`src/rtl/cb_cfg_pkg.sv`:
```
// -----------------------------------------------------------------------------
// cb_cfg_pkg
// Shared definitions for the parametrised connection block: the configuration
// chain FSM state type and the helper functions that size the frame and locate
// each routing field inside the active configuration register.
//
// Frame layout (LSB first):
//   bit 2j              in-select for track j
//   bit 2j+1            out-select for track j
//   [2W + k*SEL_W +: SEL_W]  track select for CLB input k
//   bit CFG_BITS-1      even-parity bit (not used by routing)
// -----------------------------------------------------------------------------
package cb_cfg_pkg;

    typedef enum logic [1:0] {
        IDLE = 2'd0,   // nothing shifted since the last commit or reset
        LOAD = 2'd1,   // partial or exactly complete frame in the shadow
        OVER = 2'd2    // more bits than a frame were shifted
    } chain_state_t;

    // Width of one CLB-input select field; never narrower than one bit.
    function automatic int sel_w(input int w);
        int s;
        s = $clog2(2 * w);
        return (s < 1) ? 1 : s;
    endfunction

    // Full frame length including the parity bit.
    function automatic int cfg_bits(input int w, input int k);
        return 2 * w + k * sel_w(w) + 1;
    endfunction

    function automatic int in_sel_bit(input int j);
        return 2 * j;
    endfunction

    function automatic int out_sel_bit(input int j);
        return 2 * j + 1;
    endfunction

    function automatic int clb_sel_lsb(input int w, input int k);
        return 2 * w + k * sel_w(w);
    endfunction

    function automatic int parity_bit(input int w, input int k);
        return cfg_bits(w, k) - 1;
    endfunction

endpackage

```
`src/rtl/cb_cfg_chain.sv`:
```
// -----------------------------------------------------------------------------
// cb_cfg_chain
// Serial configuration chain with a shadow register, a saturating frame bit
// counter, an even-parity check and an atomic commit into the active register.
// The active register only changes on an accepted commit, so anything decoded
// from it stays stable while a new frame is shifted in.
//
// Ports:
//   prog_clk     configuration clock
//   rst          synchronous, active-low reset
//   prog_in      serial configuration data
//   prog_en      shift enable
//   prog_commit  commit request (ignored while prog_en=1)
//   active       committed configuration
//   cfg_valid    active holds an accepted frame
//   cfg_error    last commit was rejected
//   prog_out     chain output (shadow[0])
//   bit_cnt      bits shifted since last commit/reset, saturates at CFG_BITS+1
// -----------------------------------------------------------------------------
module cb_cfg_chain
    import cb_cfg_pkg::*;
#(
    parameter  int CFG_BITS = 21,
    localparam int CNT_W    = $clog2(CFG_BITS + 2)
) (
    input  logic                prog_clk,
    input  logic                rst,
    input  logic                prog_in,
    input  logic                prog_en,
    input  logic                prog_commit,
    output logic [CFG_BITS-1:0] active,
    output logic                cfg_valid,
    output logic                cfg_error,
    output logic                prog_out,
    output logic [CNT_W-1:0]    bit_cnt
);

    localparam logic [CNT_W-1:0] CNT_FULL = CNT_W'(CFG_BITS);
    localparam logic [CNT_W-1:0] CNT_OVER = CNT_W'(CFG_BITS + 1);

    chain_state_t        state;
    chain_state_t        state_nxt;
    logic [CFG_BITS-1:0] shadow;
    logic                shift_req;
    logic                commit_req;
    logic                accept;
    logic                reject;

    // Shifting has priority: a commit coincident with a shift is dropped.
    assign shift_req  = prog_en;
    assign commit_req = prog_commit & ~prog_en;
    assign prog_out   = shadow[0];

    // State register.
    always_ff @(posedge prog_clk) begin
        // NOTE: sequential state uses non-blocking assignments so every flop
        // samples pre-edge values regardless of process ordering.
        if (!rst) begin
            state <= IDLE;
        end else begin
            state <= state_nxt;
        end
    end

    // Next-state logic.
    always_comb begin
        // NOTE: default assignment first so no path leaves state_nxt unassigned
        // (which would infer a latch).
        state_nxt = state;
        case (state)
            IDLE: begin
                if (shift_req) begin
                    state_nxt = LOAD;
                end
            end
            LOAD: begin
                if (commit_req) begin
                    state_nxt = IDLE;
                end else if (shift_req && bit_cnt == CNT_FULL) begin
                    state_nxt = OVER;
                end
            end
            OVER: begin
                if (commit_req) begin
                    state_nxt = IDLE;
                end
            end
            default: state_nxt = IDLE;
        endcase
    end

    // Output decode: a commit is accepted only on an exact-length frame with
    // even parity across all bits (parity bit included).
    always_comb begin
        accept = 1'b0;
        reject = 1'b0;
        if (commit_req) begin
            if (state == LOAD && bit_cnt == CNT_FULL && !(^shadow)) begin
                accept = 1'b1;
            end else begin
                reject = 1'b1;
            end
        end
    end

    // Shadow, counter and active register.
    always_ff @(posedge prog_clk) begin
        // NOTE: shadow and active are ordinary flop arrays, not RAM, so they
        // take the reset; this also discards any partially loaded frame.
        if (!rst) begin
            shadow    <= '0;
            bit_cnt   <= '0;
            active    <= '0;
            cfg_valid <= 1'b0;
            cfg_error <= 1'b0;
        end else begin
            if (shift_req) begin
                shadow <= {prog_in, shadow[CFG_BITS-1:1]};
                if (bit_cnt != CNT_OVER) begin
                    bit_cnt <= bit_cnt + CNT_W'(1);
                end
            end else if (commit_req) begin
                bit_cnt <= '0;
            end

            if (accept) begin
                active    <= shadow;
                cfg_valid <= 1'b1;
                cfg_error <= 1'b0;
            end else if (reject) begin
                cfg_error <= 1'b1;
            end
        end
    end

endmodule

```
`src/rtl/cb_param_block.sv`:
```
// -----------------------------------------------------------------------------
// cb_param_block
// Parametrised connection block between a CLB and a switch box. The routing
// muxes are decoded purely from the committed configuration in cb_cfg_chain,
// combinationally from the routing inputs.
//
// Ports:
//   prog_clk, rst            configuration clock, sync active-low reset
//   prog_in/prog_en          serial configuration data and shift enable
//   prog_commit              commit request
//   trk_in[W]                tracks from the neighbour side
//   trk_fb[W]                tracks fed back from the switch-box outputs
//   side_in[W]               side tracks from the neighbour
//   sb_side_out[W]           switch-box side outputs
//   clb_out                  CLB output
//   clb_in[K]                CLB inputs
//   side_out[W]              side tracks to the neighbour
//   sb_side_in[W]            switch-box side inputs
//   prog_out                 chain output to the next tile
//   cfg_valid, cfg_error     configuration status
//   bit_cnt                  bits shifted since last commit/reset
// -----------------------------------------------------------------------------
module cb_param_block
    import cb_cfg_pkg::*;
#(
    parameter  int W        = 4,
    parameter  int K        = 4,
    localparam int SEL_W    = sel_w(W),
    localparam int CFG_BITS = cfg_bits(W, K),
    localparam int CNT_W    = $clog2(CFG_BITS + 2)
) (
    input  logic             prog_clk,
    input  logic             rst,
    input  logic             prog_in,
    input  logic             prog_en,
    input  logic             prog_commit,
    input  logic [W-1:0]     trk_in,
    input  logic [W-1:0]     trk_fb,
    input  logic [W-1:0]     side_in,
    input  logic [W-1:0]     sb_side_out,
    input  logic             clb_out,
    output logic [K-1:0]     clb_in,
    output logic [W-1:0]     side_out,
    output logic [W-1:0]     sb_side_in,
    output logic             prog_out,
    output logic             cfg_valid,
    output logic             cfg_error,
    output logic [CNT_W-1:0] bit_cnt
);

    logic [CFG_BITS-1:0] active;
    logic [2*W-1:0]      trk_mux;
    logic                unused_parity;

    cb_cfg_chain #(
        .CFG_BITS (CFG_BITS)
    ) u_chain (
        .prog_clk    (prog_clk),
        .rst         (rst),
        .prog_in     (prog_in),
        .prog_en     (prog_en),
        .prog_commit (prog_commit),
        .active      (active),
        .cfg_valid   (cfg_valid),
        .cfg_error   (cfg_error),
        .prog_out    (prog_out),
        .bit_cnt     (bit_cnt)
    );

    // The parity bit only protects the frame; routing ignores it.
    assign unused_parity = active[parity_bit(W, K)];

    for (genvar j = 0; j < W; j++) begin : g_track
        // Interleaved candidate vector for the CLB-input muxes.
        assign trk_mux[2*j]   = trk_fb[j];
        assign trk_mux[2*j+1] = trk_in[j];

        assign sb_side_in[j] = cfg_valid
                             ? (active[in_sel_bit(j)] ? side_in[j] : clb_out)
                             : 1'b0;
        assign side_out[j]   = cfg_valid
                             ? (active[out_sel_bit(j)] ? clb_out : sb_side_out[j])
                             : 1'b0;
    end

    for (genvar k = 0; k < K; k++) begin : g_clb
        logic [SEL_W-1:0] sel;
        assign sel = active[clb_sel_lsb(W, k) +: SEL_W];
        // Selects beyond the last track tie the input low.
        assign clb_in[k] = (cfg_valid && (int'(sel) < 2 * W)) ? trk_mux[sel] : 1'b0;
    end

endmodule

```
`config.mk`:
```
export PLATFORM = ihp-sg13g2
export DESIGN_NAME = cb_param_block
export DESIGN_NICKNAME = d
export VERILOG_FILES = /design/src/rtl/cb_cfg_pkg.sv /design/src/rtl/cb_cfg_chain.sv /design/src/rtl/cb_param_block.sv
export SDC_FILE = /design/constraint.sdc
export NUM_CORES = 1
export LEC_CHECK = 0
export ABC_AREA = 1
export BUFFER_PORTS_ARGS = -buffer_cell sg13g2_buf_2
export CAP_MARGIN = 20
export CORE_MARGIN = 35
export CORE_UTILIZATION = 50
export CTS_BUF_LIST = sg13g2_buf_4 sg13g2_buf_8
export CTS_CLUSTER_SIZE = 7
export DETAILED_ROUTE_END_ITERATION = 12
export PLACE_DENSITY = 0.77
export SLEW_MARGIN = 15
export SYNTH_ARGS = -nofsm -noshare
export SYNTH_HDL_FRONTEND = slang
export SYNTH_SLANG_ARGS = --single-unit
export TNS_END_PERCENT = 20
```
`constraint.sdc`:
```
create_clock -name prog_clk -period 3 [get_ports prog_clk]
set_clock_uncertainty 0.15 [all_clocks]
set_input_delay 0.3 -clock prog_clk [delete_from_list [all_inputs] [get_ports prog_clk]]
set_output_delay 0.3 -clock prog_clk [all_outputs]
set_load 0.01 [all_outputs]
```
# After elaboration in Yosys (flattened, before gate mapping)
# Index checks and enable logic that the tools add are counted.
word_totals:
  rom_bits: 0
  ram_bits: 0
  memories: 0
  latch_bits: 0
  register_bits: 50
classes:
  n_reduce_logical: 10
  multipliers: 0
  n_mux: 40
  n_lt_le_gt_ge: 4
  n_shift: 0
  bitwise: 3
  div: 0
  n_eq_ne: 8
  addsub: 1
op_table:
  columns: ["cell", "count"]
  rows:
  - ["1-bit two-way mux", 28]
  - ["21-bit XOR reduction", 1]
  - ["3-bit by 4-bit < comparator with 1-bit output (second input constant)", 4]
  - ["5-bit two-way mux", 3]
  - ["1-bit binary-select mux with 3-bit select", 4]
  - ["2-bit two-way mux", 4]
  - ["2-bit one-hot mux with 3 select lines", 1]
  - ["5-bit by 1-bit adder with 5-bit output (second input constant)", 1]
  - ["5-bit == test (second input constant)", 1]
  - ["5-bit != test (second input constant)", 1]
  - ["2-bit by 1-bit != test with 1-bit output (second input constant)", 2]
  - ["1-bit logical AND", 3]
  - ["3-bit by 1-bit != test with 1-bit output (second input constant)", 1]
  - ["3-bit AND reduction", 1]
  - ["2-bit by 1-bit == test with 1-bit output (second input constant)", 1]
  - ["2-bit == test (second input constant)", 1]
  - ["2-bit logical NOT", 1]
  - ["2-bit != test (second input constant)", 1]
  - ["1-bit NOT", 2]
  - ["2-bit AND reduction", 1]
  - ["2-bit nonzero test", 1]
  - ["2-bit OR reduction", 1]
  - ["1-bit bitwise AND", 1]
  - ["1-bit logical NOT", 1]

# Logic depth before layout (Yosys ltp)
# Gate-level depths: netlist of run 1.
logic_depth:
  ltp_word: 6
  ltp_mapped: 14

# Cells and area by module
# Synthesis of run 1 repeated with hierarchy kept, for this count alone.
hier_totals:
  cells_unflattened: 424
  area_unflattened_um2: 5865.9
by_module_without_submodules:
  columns: ["module", "area_per_inst_um2", "instances", "seq_area_each_um2", "cells_each"]
  rows:
  - ["cb_cfg_chain", 4960.5, 1, 2498.4, 319]
  - ["cb_param_block", 905.4, 1, 0.0, 105]

# Worst setup path after synthesis of run 1
# Ideal clock, no wire load.
synth_path:
  kind: "register to register"
  from: "register u_chain.shadow[0]"
  to: "register u_chain.active[0]"
  path_slack_ps: 1656
  t_required_ps: 2729
  path_buffers: 1
  setup_ps: 121
  t_arrival_ps: 1073
  stages_incl_launch_ff: 12
  path_cell_list: "dfrbpq_1 -> xnor2_1 -> xnor2_1 -> nand2_1 -> nand2_2 -> xnor2_1 -> nand2_1 -> nand2_2 -> nand2_2 -> buf_4 -> nand2_1 -> nor2b_1"
synth_between:
  elab_chain_cells: 5
synth_lines:
  columns: ["item", "line_no", "rtl"]
  rows:
  - ["start, declared", "cb_cfg_chain.sv:43", "logic [CFG_BITS-1:0] shadow;"]
  - ["start signal, assigned", "cb_cfg_chain.sv:118", "shadow <= {prog_in, shadow[CFG_BITS-1:1]};"]
  - ["21-bit XOR reduction", "cb_cfg_chain.sv:98", "if (state == LOAD && bit_cnt == CNT_FULL && !(^shadow)) begin"]
  - ["1-bit logical NOT", "cb_cfg_chain.sv:98", null]
  - ["1-bit logical AND", "cb_cfg_chain.sv:98", null]
  - ["1-bit two-way mux", "cb_cfg_chain.sv:98", null]
  - ["1-bit two-way mux", "cb_cfg_chain.sv:97", "if (commit_req) begin"]
  - ["end signal, assigned", "cb_cfg_chain.sv:127", "active <= shadow;"]
  - ["end, declared", "cb_cfg_chain.sv:31", "output logic [CFG_BITS-1:0] active,"]
# Parallel ways exist; a longest one is shown, timed or not.
# A chain may end at the register's enable or synchronous reset.

# Worst setup path after layout of run 1
layout_path:
  from: "register u_chain.bit_cnt[4]"
  to: "register u_chain.active[6]"
layout_between:
  elab_chain_cells: 5
layout_lines:
  columns: ["item", "line_no", "rtl"]
  rows:
  - ["start, declared", "cb_cfg_chain.sv:35", "output logic [CNT_W-1:0] bit_cnt"]
  - ["start signal, assigned", "cb_cfg_chain.sv:120", "bit_cnt <= bit_cnt + CNT_W'(1);"]
  - ["5-bit == test", "cb_cfg_chain.sv:98", null]
  - ["1-bit logical AND (2 in series)", "cb_cfg_chain.sv:98", null]
  - ["1-bit two-way mux", "cb_cfg_chain.sv:98", null]
  - ["1-bit two-way mux", "cb_cfg_chain.sv:97", null]
# No other way between the ends.

==> impl_metrics.env, run 1 <==
export IMPL_outcome="finished, final reports clean"
export IMPL_detail_route_vias_per_cell=5.264
export IMPL_syn_cell_area_sq_mm=0.005387
export IMPL_fanout_violations=0
export IMPL_clkLatencyLatePin_ps=230
export IMPL_pwr_share_clk_pct=19.1
export IMPL_die_area_sq_mm=0.03020
export IMPL_finalWirelength_um=9874
export IMPL_postCtsSetupRepairBufs=0
export IMPL_diodes=0
export IMPL_slew_headroom_pct=81.99
export IMPL_placed_cell_areas_sq_mm=0.006107
export IMPL_drtAntennaViolNets=0
export IMPL_grt_ovfl_total=0
export IMPL_post_place_ws_ps=1183
export IMPL_worst_reg2reg_setup_slack_ps=1230
export IMPL_dp_hpwl_um=8140
export IMPL_tritoncts_clock_tree="built"
export IMPL_cts_hold_buf=0
export IMPL_finalSetupViolations=0
export IMPL_share_comb_of_total_power_pct=12.8
export IMPL_dieHeight_um=173.8
export IMPL_finished_layout_cell_area_sq_mm=0.006271
export IMPL_synth_seq_area_share_pct=45.47
export IMPL_floorplan_die_width_um=173.8
export IMPL_drt_pre_antenna_iters=4
export IMPL_rsz0062_at_grt="no"
export IMPL_synth_largest_type_area_fraction_pct=45.47
export IMPL_syn_mean_instance_area_sq_um=13.81
export IMPL_grt_start_max_net_pins=9
export IMPL_drc=0
export IMPL_dominantRegCellSynth="sg13g2_dfrbpq_1"
export IMPL_drt_iter0_drc=82
export IMPL_top_level_ports=42
export IMPL_tns_ps=0
export IMPL_regToRegStartpoint="u_chain.bit_cnt[4]"
export IMPL_layout_setup_ws_ps=1230
export IMPL_synth_top_cells_by_area="sg13g2_dfrbpq_1, sg13g2_nand2_1, sg13g2_a21oi_1"
export IMPL_cp_data_required_time_ps=2950
export IMPL_cellPowerDensity_mw_per_mm2=220.2
export IMPL_clk_tree_root_cell="sg13g2_buf_4"
export IMPL_irDropWorstVdd_v=0.002762
export IMPL_std_cell_rows=26
export IMPL_p_leak_nw=266.4
export IMPL_numCtsBuffers=9
export IMPL_period_needed_ps=1770
export IMPL_worstPathArrival_ps=1720
export IMPL_cts_max_level=3
export IMPL_final_max_slew_viol_count=0
export IMPL_p_seq_share_pct=68.1
export IMPL_worstSetupPathType="reg2reg"
export IMPL_gr_usage_all_layers_pct=4.428
export IMPL_power_dissipated_by_switching_net_loads_w=0.0002755
export IMPL_netlist_cell_type_count=22
export IMPL_yosys_warnings=1
export IMPL_critPathLaunch="u_chain.bit_cnt[4]"
export IMPL_clock_pin_slew_of_the_registers_on_the_worst_case_setup_and_hold_paths_ps=50
export IMPL_drv_max_cap_violation_count=0
export IMPL_ys_top_cells_by_count="sg13g2_nand2_1, sg13g2_inv_1, sg13g2_a21oi_1, sg13g2_dfrbpq_1, sg13g2_o21ai_1"
export IMPL_synth_area_leader_cell="sg13g2_dfrbpq_1"
export IMPL_report_final_hold_viol_count=0
export IMPL_yosys_register_bits=50
export IMPL_antenna_found_initial=0
export IMPL_startpoint_class="register"
export IMPL_cts_repair_resized=0
export IMPL_worst_hold_path_type="in2reg"
export IMPL_core_sq_mm=0.01019
export IMPL_synth_most_common_cell="sg13g2_nand2_1"
export IMPL_final_core_utilization_pct=61.54
export IMPL_worst_hold_launch="rst"
export IMPL_hold_path_depth=3
export IMPL_place_congestion=0.5220
export IMPL_start_util_pct=52.87
export IMPL_synthToLayoutAreaGrowth_pct=16.40
export IMPL_worstRegToRegCells=8
export IMPL_worstHoldEndpoint="u_chain.cfg_error"
export IMPL_drive_gt1_share_pct=12.07
export IMPL_netlist_instances=390
export IMPL_crit_path_max_fanout=8
export IMPL_rr_endpoint="u_chain.active[6]"
export IMPL_finalCritPeriodShare_pct=59.01
export IMPL_io_buffer_count=41
export IMPL_nWellTaps=0
export IMPL_p_int_w=0.001105
export IMPL_max_clock_freq_mhz=564.9
export IMPL_wl_per_cell_um=19.87
export IMPL_vias=2616
export IMPL_first_global_vias=2616
export IMPL_clock_sinks=50
export IMPL_final_nets=515
export IMPL_worst_slew_pin_transition_ps=451.5
export IMPL_clockBufferDepth=2
export IMPL_switching_share_pct=19.96
export IMPL_grt_first_pass_wirelength_um=15780
export IMPL_worstSetupEndpointType="register"
-- worst max path at each step --
stage                         to  slack, ps  cells after the start
2_1_floorplan  u_chain.active[0]       1660                     11
3_3_place_gp   u_chain.active[1]       1240                      8
3_5_place_dp   u_chain.active[2]       1180                      8
4_1_cts        u_chain.active[2]       1200                      8
5_1_grt        u_chain.active[2]       1040                      8
6_report       u_chain.active[6]       1230                      8
-- area by class of cell --
| type | count | area (sq um) |
|---|---|---|
| flip-flops and latches | 50 | 2449 |
| repair buffers | 60 | 509.8 |
| inverters | 53 | 288.5 |
| clock inverters | 6 | 32.66 |
| fillers | 564 | 3919 |
| tie cells | 50 | 362.9 |
| multi-input cells | 269 | 2497 |
| clock buffers | 9 | 130.6 |
-- power groups by stage --
stage               Clock, W  Sequential, W  Combinational (W)
floorplan                  0       0.000950           0.000134
global placement           0       0.000952           0.000169
detailed placement         0       0.000953           0.000175
CTS                 0.000273       0.000940           0.000176
global route        0.000297       0.000941           0.000197
finish              0.000264       0.000941           0.000176
-- state kept, by name, summed over array words and instances (netlist names) --
signal and cells:
u_chain.active 20, u_chain.cfg_valid 1, u_chain.bit_cnt 5, u_chain.state 2
u_chain.shadow 21, u_chain.cfg_error 1
-- placed cells by master (no fill, tap or decap) --
| cell | count |
|---|---|
| sg13g2_nand2_1 | 73 |
| sg13g2_inv_1 | 59 |
| sg13g2_a21oi_1 | 50 |
| sg13g2_dfrbpq_1 | 50 |
| sg13g2_tiehi | 50 |
| sg13g2_o21ai_1 | 45 |
| sg13g2_buf_2 | 41 |
| sg13g2_nand3_1 | 24 |
| sg13g2_nor2b_1 | 21 |
| sg13g2_buf_1 | 19 |
| sg13g2_xnor2_1 | 14 |
| sg13g2_buf_4 | 9 |
| sg13g2_xor2_1 | 7 |
| sg13g2_nand2b_2 | 7 |
| sg13g2_nor2_1 | 6 |
| sg13g2_a22oi_1 | 5 |
| sg13g2_a221oi_1 | 4 |
| sg13g2_nand2b_1 | 4 |
| sg13g2_nand2_2 | 3 |
| sg13g2_nor3_1 | 2 |
| sg13g2_nand3b_1 | 2 |
| sg13g2_nor4_1 | 2 |
-- cells by family after synthesis --
logic type,Yosys count,synth area share (%)
XOR/XNOR,21,5.659
buffers and inverters,70,8.050
AO/OA/AOI/OAI,104,18.08
AND/OR/NAND/NOR,144,22.60
flip-flops,50,45.47
other,1,0.1347
-- routing by layer --
layer | wire length (um) | part of all wire [%] | GRT usage (%)
Metal3 | 4671 | 47 | 7.592
Metal5 | 0 | 0 | 0
Metal4 | 215 | 2.2 | 0.05720
Metal2 | 4986 | 50 | 10.34
-- worst max-delay path, stage by stage, from the launching register on --
cell and delay (ps):
sg13g2_dfrbpq_1 200, sg13g2_inv_1 50, sg13g2_nor3_1 140, sg13g2_nand3b_1 130, sg13g2_nor3_1 380, sg13g2_nand2_2 230, sg13g2_buf_1 200, sg13g2_nand2_1 60
sg13g2_nor2b_1 100
-- stage by stage --
step	hold WS [ps]	power (W)	cells
floorplan	142.4	0.001085	439
global placement	146.6	0.001121	482
detailed placement	153.8	0.001128	482
CTS	103.9	0.001389	497
global route	102.2	0.001436	497
finish	111.2	0.001381	497
Power figures use the tool's default switching activity.
==> run 2, diff against run 1 <==
ABC_AREA = 0   (was 1)
PLACE_DENSITY = 0.8   (was 0.77)
clock period = 1.6 ns   (was 3 ns; I/O delays follow)
==> run 2 against run 1 <==
Sequential cell count unchanged; via count decreased by 14%; final area is 0.29% lower; worst setup slack got worse by 1200 ps; combinational power fell by 29%; global-route usage down 0.50 points; routed wire length down 10%; utilization up 0.69 points; first-iteration DRC count up 3.7%; fmax is 15% higher; synthesized area is 2.1% lower.
==> impl_metrics.env, run 2 <==
export IMPL_synth_mux_area_share_pct=13.42
export IMPL_clock_sinks=50
export IMPL_die_area_sq_mm=0.02983
export IMPL_slew_headroom_pct=93.35
export IMPL_finalCritPeriodShare_pct=96.60
export IMPL_pwr_share_clk_pct=21.1
export IMPL_syn_mean_instance_area_sq_um=17.01
export IMPL_clk_tree_root_cell="sg13g2_buf_4"
export IMPL_final_nets=446
export IMPL_netlist_instances=310
export IMPL_regToRegStartpoint="u_chain.bit_cnt[2]"
export IMPL_synth_area_leader_cell="sg13g2_dfrbpq_1"
export IMPL_drc=0
export IMPL_sequential_standard_cell_area_sq_mm=0.002457
export IMPL_synth_largest_type_area_fraction_pct=46.44
export IMPL_regMostFlops="u_chain.shadow"
export IMPL_report_final_hold_viol_count=0
export IMPL_worstSetupEndpointType="register"
export IMPL_startpoint_class="register"
export IMPL_vias=2243
export IMPL_wl_per_cell_um=20.68
export IMPL_fill_cells=527
export IMPL_worst_hold_launch="prog_en"
export IMPL_first_global_vias=2248
export IMPL_synth_seq_area_share_pct=46.44
export IMPL_worstSetupPathType="reg2reg"
export IMPL_clock_pin_slew_of_the_registers_on_the_worst_case_setup_and_hold_paths_ps=50
export IMPL_layoutNonFillerInstCount=428
export IMPL_ys_top_cells_by_count="sg13g2_dfrbpq_1, sg13g2_a21oi_1, sg13g2_and2_1"
export IMPL_dieHeight_um=172.7
export IMPL_syn_cell_area_sq_mm=0.005274
export IMPL_critPathLaunch="u_chain.bit_cnt[2]"
export IMPL_yosys_warnings=1
export IMPL_grt_start_max_net_pins=9
export IMPL_yosys_register_bits=50
export IMPL_p_leak_nw=263.6
export IMPL_top_level_ports=42
export IMPL_p_seq_share_pct=73.5
export IMPL_final_max_slew_viol_count=0
export IMPL_place_inst=411
export IMPL_worstRegToRegCells=7
export IMPL_cp_data_required_time_ps=1560
export IMPL_largest_reg_flops=21
export IMPL_drt_pre_antenna_iters=4
export IMPL_clockBufferDepth=2
export IMPL_synth_top_cells_by_area="sg13g2_dfrbpq_1, sg13g2_a21oi_1, sg13g2_and2_1"
export IMPL_finalSetupViolations=0
export IMPL_period_needed_ps=1546
export IMPL_drtAntennaViolNets=0
export IMPL_worst_hold_path_type="in2reg"
export IMPL_synth_compound_area_share_pct=7.224
export IMPL_dominantRegCellSynth="sg13g2_dfrbpq_1"
export IMPL_rsz0062_at_grt="yes"
export IMPL_highest_count_cells_in_the_layout_ignoring_fill_and_taps="sg13g2_tiehi, sg13g2_dfrbpq_1, sg13g2_buf_2"
export IMPL_synth_most_common_cell="sg13g2_dfrbpq_1"
export IMPL_multi_input_comb_area_sq_mm=0.002618
export IMPL_core_sq_mm=0.01005
export IMPL_area_share_of_xor_xnor_cells_in_the_synthesized_design_pct=6.605
export IMPL_dominant_combinational_cell_family_by_area_after_synthesis="simple AND/OR/NAND/NOR gates"
export IMPL_share_comb_of_total_power_pct=5.4
export IMPL_netlist_cell_type_count=23
export IMPL_layout_cells_most_common="sg13g2_tiehi"
export IMPL_worstPathArrival_ps=1500
export IMPL_synthToLayoutAreaGrowth_pct=18.54
export IMPL_drv_max_cap_violation_count=0
export IMPL_cellPowerDensity_mw_per_mm2=369.5
export IMPL_worst_slew_pin_transition_ps=166.6
export IMPL_dp_hpwl_um=7223
export IMPL_max_clock_freq_mhz=647.0
export IMPL_place_congestion=0.5210
export IMPL_grt_first_pass_wirelength_um=13370
export IMPL_diodes=0
export IMPL_start_util_pct=52.49
export IMPL_cts_max_level=3
export IMPL_gr_usage_all_layers_pct=3.930
export IMPL_outcome="finished, final reports clean"
export IMPL_numCtsBuffers=9
export IMPL_hold_path_depth=4
export IMPL_p_int_w=0.001968
export IMPL_largestRegisters="u_chain.shadow: 21 flops, u_chain.active: 20 flops, u_chain.bit_cnt: 5 flops"
export IMPL_detail_route_vias_per_cell=5.241
export IMPL_switching_share_pct=14.79
export IMPL_post_layout_total_power_w=0.002310
export IMPL_tritoncts_clock_tree="built"
export IMPL_grt_ovfl_total=0
export IMPL_fanout_violations=0
export IMPL_power_dissipated_by_switching_net_loads_w=0.0003418
export IMPL_io_buffer_count=41
export IMPL_finalWirelength_um=8850
export IMPL_floorplan_die_width_um=172.7
export IMPL_nWellTaps=0
export IMPL_basic_gate_share_of_the_synthesized_area_counting_and_or_nand_and_nor_cells_pct=22.39
export IMPL_fin_worst_hold_slack_ps=29.49
export IMPL_drive_gt1_share_pct=14.02
export IMPL_crit_path_max_fanout=7
export IMPL_drt_iter0_drc=85
export IMPL_antenna_found_initial=0
export IMPL_irDropWorstVdd_v=0.009185
export IMPL_std_cell_rows=26
export IMPL_clkLatencyLatePin_ps=230
run 2: changes by cell type after synthesis, moves of 9 or more:
cell and change:
sg13g2_mux2_1 +20, sg13g2_inv_1 -45, sg13g2_nand3_1 -22, sg13g2_nor2b_1 -19
sg13g2_a21oi_1 -9, sg13g2_o21ai_1 -44, sg13g2_nand2b_1 +30, sg13g2_and2_1 +40
sg13g2_nand2_1 -36
run 2: worst paths after layout:
check	slack (ps)	to
worst min register to register	170	u_chain.shadow[6]
worst min-delay path	30	u_chain.bit_cnt[1]
worst max register to register	50	u_chain.active[0]
worst max-delay path	50	u_chain.active[0]
run 2: logic make-up (layout without fill, tap and decap cells):
family	count (synthesis)	count (layout)
AO/OA/AOI/OAI	42	42
XOR/XNOR	24	24
other	1	50
multiplexers	30	30
buffers and inverters	25	94
flip-flops	50	50
AND/OR/NAND/NOR	138	138
run 2: timing repair:
| item | 4_1_cts | 5_1_grt |
|---|---|---|
| setup buffers | 0 | 1 |
| hold buffers | 1 | 0 |
| gates resized for setup | 0 | 5 |
| endpoints found under the hold margin | 1 | 0 |
| setup endpoints to repair | 0 | 20 |
run 2: area by class of cell:
cell class	instances	share of cell area, %
tie cells	50	5.804
repair buffers	71	9.721
flip-flops and latches	50	39.29
inverters	8	0.6965
multi-input cells	234	41.87
clock buffers	9	2.089
clock inverters	6	0.5223
run 2: worst max-delay path, cell delays in order, from the launching register on:
cell             delay, ps
sg13g2_dfrbpq_1        230
sg13g2_nor2b_2         140
sg13g2_nand4_1         150
sg13g2_or3_1           200
sg13g2_nor2_1           80
sg13g2_mux2_2          150
sg13g2_buf_2           140
sg13g2_mux2_2          200
run 2: power by group through the flow:
| stage | Clock (W) | Sequential [W] | Combinational, W |
|---|---|---|---|
| floorplan | 0 | 0.00172 | 0.0000733 |
| global placement | 0 | 0.00172 | 0.000119 |
| detailed placement | 0 | 0.00172 | 0.000121 |
| CTS | 0.000505 | 0.00170 | 0.000123 |
| global route | 0.000540 | 0.00170 | 0.000138 |
| finish | 0.000488 | 0.00170 | 0.000125 |
run 2: routing by layer:
layer	track usage (%)	share of wire (%)	vias to the layer above	wire, um
Metal5	0	0	-	0
Metal3	6.455	46	22	4042
Metal1	-	-	1259	-
Metal2	9.589	53	962	4705
Metal4	0	1.2	0	102
run 2: per-stage QoR:
step / setup slack, ps / setup TNS (ps) / util, % / cell area (sq um)
5_1_grt: -7.864 / -9.914 / 62.22 / 6252
3_5_place_dp: 59.21 / 0 / 60.24 / 6053
6_report: 54.38 / 0 / 62.22 / 6252
4_1_cts: 35.56 / 0 / 62.03 / 6232
3_3_place_gp: 101.6 / 0 / 60.24 / 6053
2_1_floorplan: 139.5 / 0 / - / 5630
==> run 3, diff against run 2 <==
BUFFER_PORTS_ARGS = default   (was -buffer_cell sg13g2_buf_2)
DONT_BUFFER_PORTS = 1   (was default)
PLACE_DENSITY = 0.75   (was 0.8)
==> run 3 against run 2 <==
First-iteration DRC count is 24% lower; clock power is 0.8% higher; worst setup slack better by 36 ps; register-to-register slack better by 40 ps; utilization is 1.2 points lower; sequential share of layout area is 0.71 points higher; combinational power is 9% lower; sequential cell count stayed put; final area is 1.9% lower; critical endpoint unchanged.
==> impl_metrics.env, run 3 (synthesis results as in run 2) <==
export IMPL_outcome="finished, final reports clean"
export IMPL_finished_layout_cell_area_sq_mm=0.006133
export IMPL_worstRegToRegCells=7
export IMPL_drtAntennaViolNets=0
export IMPL_start_util_pct=52.49
export IMPL_synthToLayoutAreaGrowth_pct=16.27
export IMPL_fanout_violations=0
export IMPL_tns_ps=0
export IMPL_diodes=0
export IMPL_nWellTaps=0
export IMPL_cp_data_required_time_ps=1560
export IMPL_startpoint_class="register"
export IMPL_cellPowerDensity_mw_per_mm2=375.5
export IMPL_vias=2191
export IMPL_tritoncts_clock_tree="built"
export IMPL_top_level_ports=42
export IMPL_worstSetupPathType="reg2reg"
export IMPL_grt_first_pass_wirelength_um=13740
export IMPL_largestRegisters="u_chain.shadow: 21 flops, u_chain.active: 20 flops, u_chain.bit_cnt: 5 flops"
export IMPL_cts_max_level=3
export IMPL_drv_max_cap_violation_count=0
export IMPL_grt_ovfl_total=0
export IMPL_clock_pin_slew_of_the_registers_on_the_worst_case_setup_and_hold_paths_ps=50
export IMPL_grt_start_max_net_pins=53
export IMPL_fin_worst_hold_slack_ps=14.36
export IMPL_dieHeight_um=172.7
export IMPL_dp_hpwl_um=6777
export IMPL_drc=0
export IMPL_period_needed_ps=1510
export IMPL_std_cell_rows=26
export IMPL_worst_hold_path_type="in2reg"
export IMPL_final_max_slew_viol_count=0
export IMPL_rsz0062_at_grt="no"
export IMPL_p_leak_nw=273.1
export IMPL_place_congestion=0.5464
export IMPL_regToRegStartpoint="u_chain.bit_cnt[2]"
export IMPL_final_nets=427
export IMPL_endpoint="u_chain.active[0]"
export IMPL_worstSetupEndpointType="register"
export IMPL_rr_endpoint="u_chain.active[0]"
export IMPL_drive_gt1_share_pct=4.156
export IMPL_placed_cell_areas_sq_mm=0.005655
export IMPL_highest_count_cells_in_the_layout_ignoring_fill_and_taps="sg13g2_tiehi, sg13g2_dfrbpq_1, sg13g2_a21oi_1"
export IMPL_crit_path_max_fanout=8
export IMPL_clkLatencyLatePin_ps=230
export IMPL_finalCritPeriodShare_pct=94.38
export IMPL_wl_per_cell_um=22.97
export IMPL_drt_iter0_drc=65
export IMPL_worstPathArrival_ps=1470
export IMPL_finalSetupViolations=0
export IMPL_io_buffer_count=0
export IMPL_drt_pre_antenna_iters=4
export IMPL_regMostFlops="u_chain.shadow"
export IMPL_detail_route_vias_per_cell=5.357
export IMPL_die_area_sq_mm=0.02983
export IMPL_irDropWorstVdd_v=0.003576
export IMPL_first_global_vias=2127
export IMPL_core_sq_mm=0.01005
export IMPL_worst_reg2reg_setup_slack_ps=90
export IMPL_critPathLaunch="u_chain.bit_cnt[2]"
export IMPL_numCtsBuffers=9
export IMPL_clockBufferDepth=2
export IMPL_antenna_found_initial=0
export IMPL_clk_tree_root_cell="sg13g2_buf_4"
export IMPL_finalWirelength_um=9395
export IMPL_gr_usage_all_layers_pct=4.078
export IMPL_report_final_hold_viol_count=0
export IMPL_max_clock_freq_mhz=662.2
export IMPL_clock_sinks=50
export IMPL_largest_reg_flops=21
export IMPL_slew_headroom_pct=92.52
export IMPL_floorplan_die_width_um=172.7
export IMPL_layout_cells_most_common="sg13g2_tiehi"
export IMPL_worst_slew_pin_transition_ps=187.5
==> run 3: final cells by class <==
class                   count  area, sq um
repair buffers             52        491.7
clock buffers               9        130.6
inverters                   8        43.55
fillers                   525         3915
clock inverters             6        32.66
tie cells                  50        362.9
multi-input cells         234         2618
flip-flops and latches     50         2453
==> run 3: how the worst min path moves through the flow <==
| stage | start | to | depth (start not counted) |
|---|---|---|---|
| finish | prog_commit | u_chain.cfg_error | 3 |
| global route | prog_commit | u_chain.cfg_error | 3 |
| CTS | rst | u_chain.active[0] | 2 |
| detailed placement | prog_in | u_chain.shadow[20] | 2 |
| global placement | prog_in | u_chain.shadow[20] | 2 |
| floorplan | prog_in | u_chain.shadow[20] | 2 |
==> run 3: metrics by stage <==
stage / total power (W) / utilization [%] / instances / setup WS (ps)
final: 0.002303 / 61.03 / 409 / 89.91
after global routing: 0.002371 / 61.03 / 409 / 12.42
after CTS: 0.002308 / 59.53 / 390 / 34.71
after detailed placement: 0.001791 / 56.28 / 365 / 58.35
after global placement: 0.001790 / 56.28 / 365 / 96.97
after floorplan: 0.001796 / - / 359 / 139.5
==> run 3: timing repair <==
| action | in CTS | in global routing |
|---|---|---|
| resized for setup | 0 | 2 |
| hold buffers | 10 | 1 |
| hold endpoints to repair | 39 | 1 |
| endpoints found under the setup margin | 0 | 16 |
| setup buffers | 0 | 3 |
==> run 3: layer usage <==
layer	vias up	routed length, um	GRT usage (%)
Metal5	-	0	0
Metal2	953	4550	9.211
Metal4	0	162	0
Metal3	27	4682	7.276
Metal1	1211	-	-
==> run 3: power breakdown <==
part	internal (W)	total, W	switching (W)
Sequential	0.00169	0.00170	0.00000392
Clock	0.000219	0.000492	0.000273
Combinational	0.0000522	0.000114	0.0000616
Total	0.00196	0.00230	0.000339
==> run 3: worst max-delay path, cell delays in order (launching register included) <==
cell             delay, ps
sg13g2_dfrbpq_1        190
sg13g2_nor2b_2         120
sg13g2_nand4_1         170
sg13g2_or3_1           210
sg13g2_nor2_1           80
sg13g2_mux2_2          160
sg13g2_buf_4           140
sg13g2_mux2_2          180
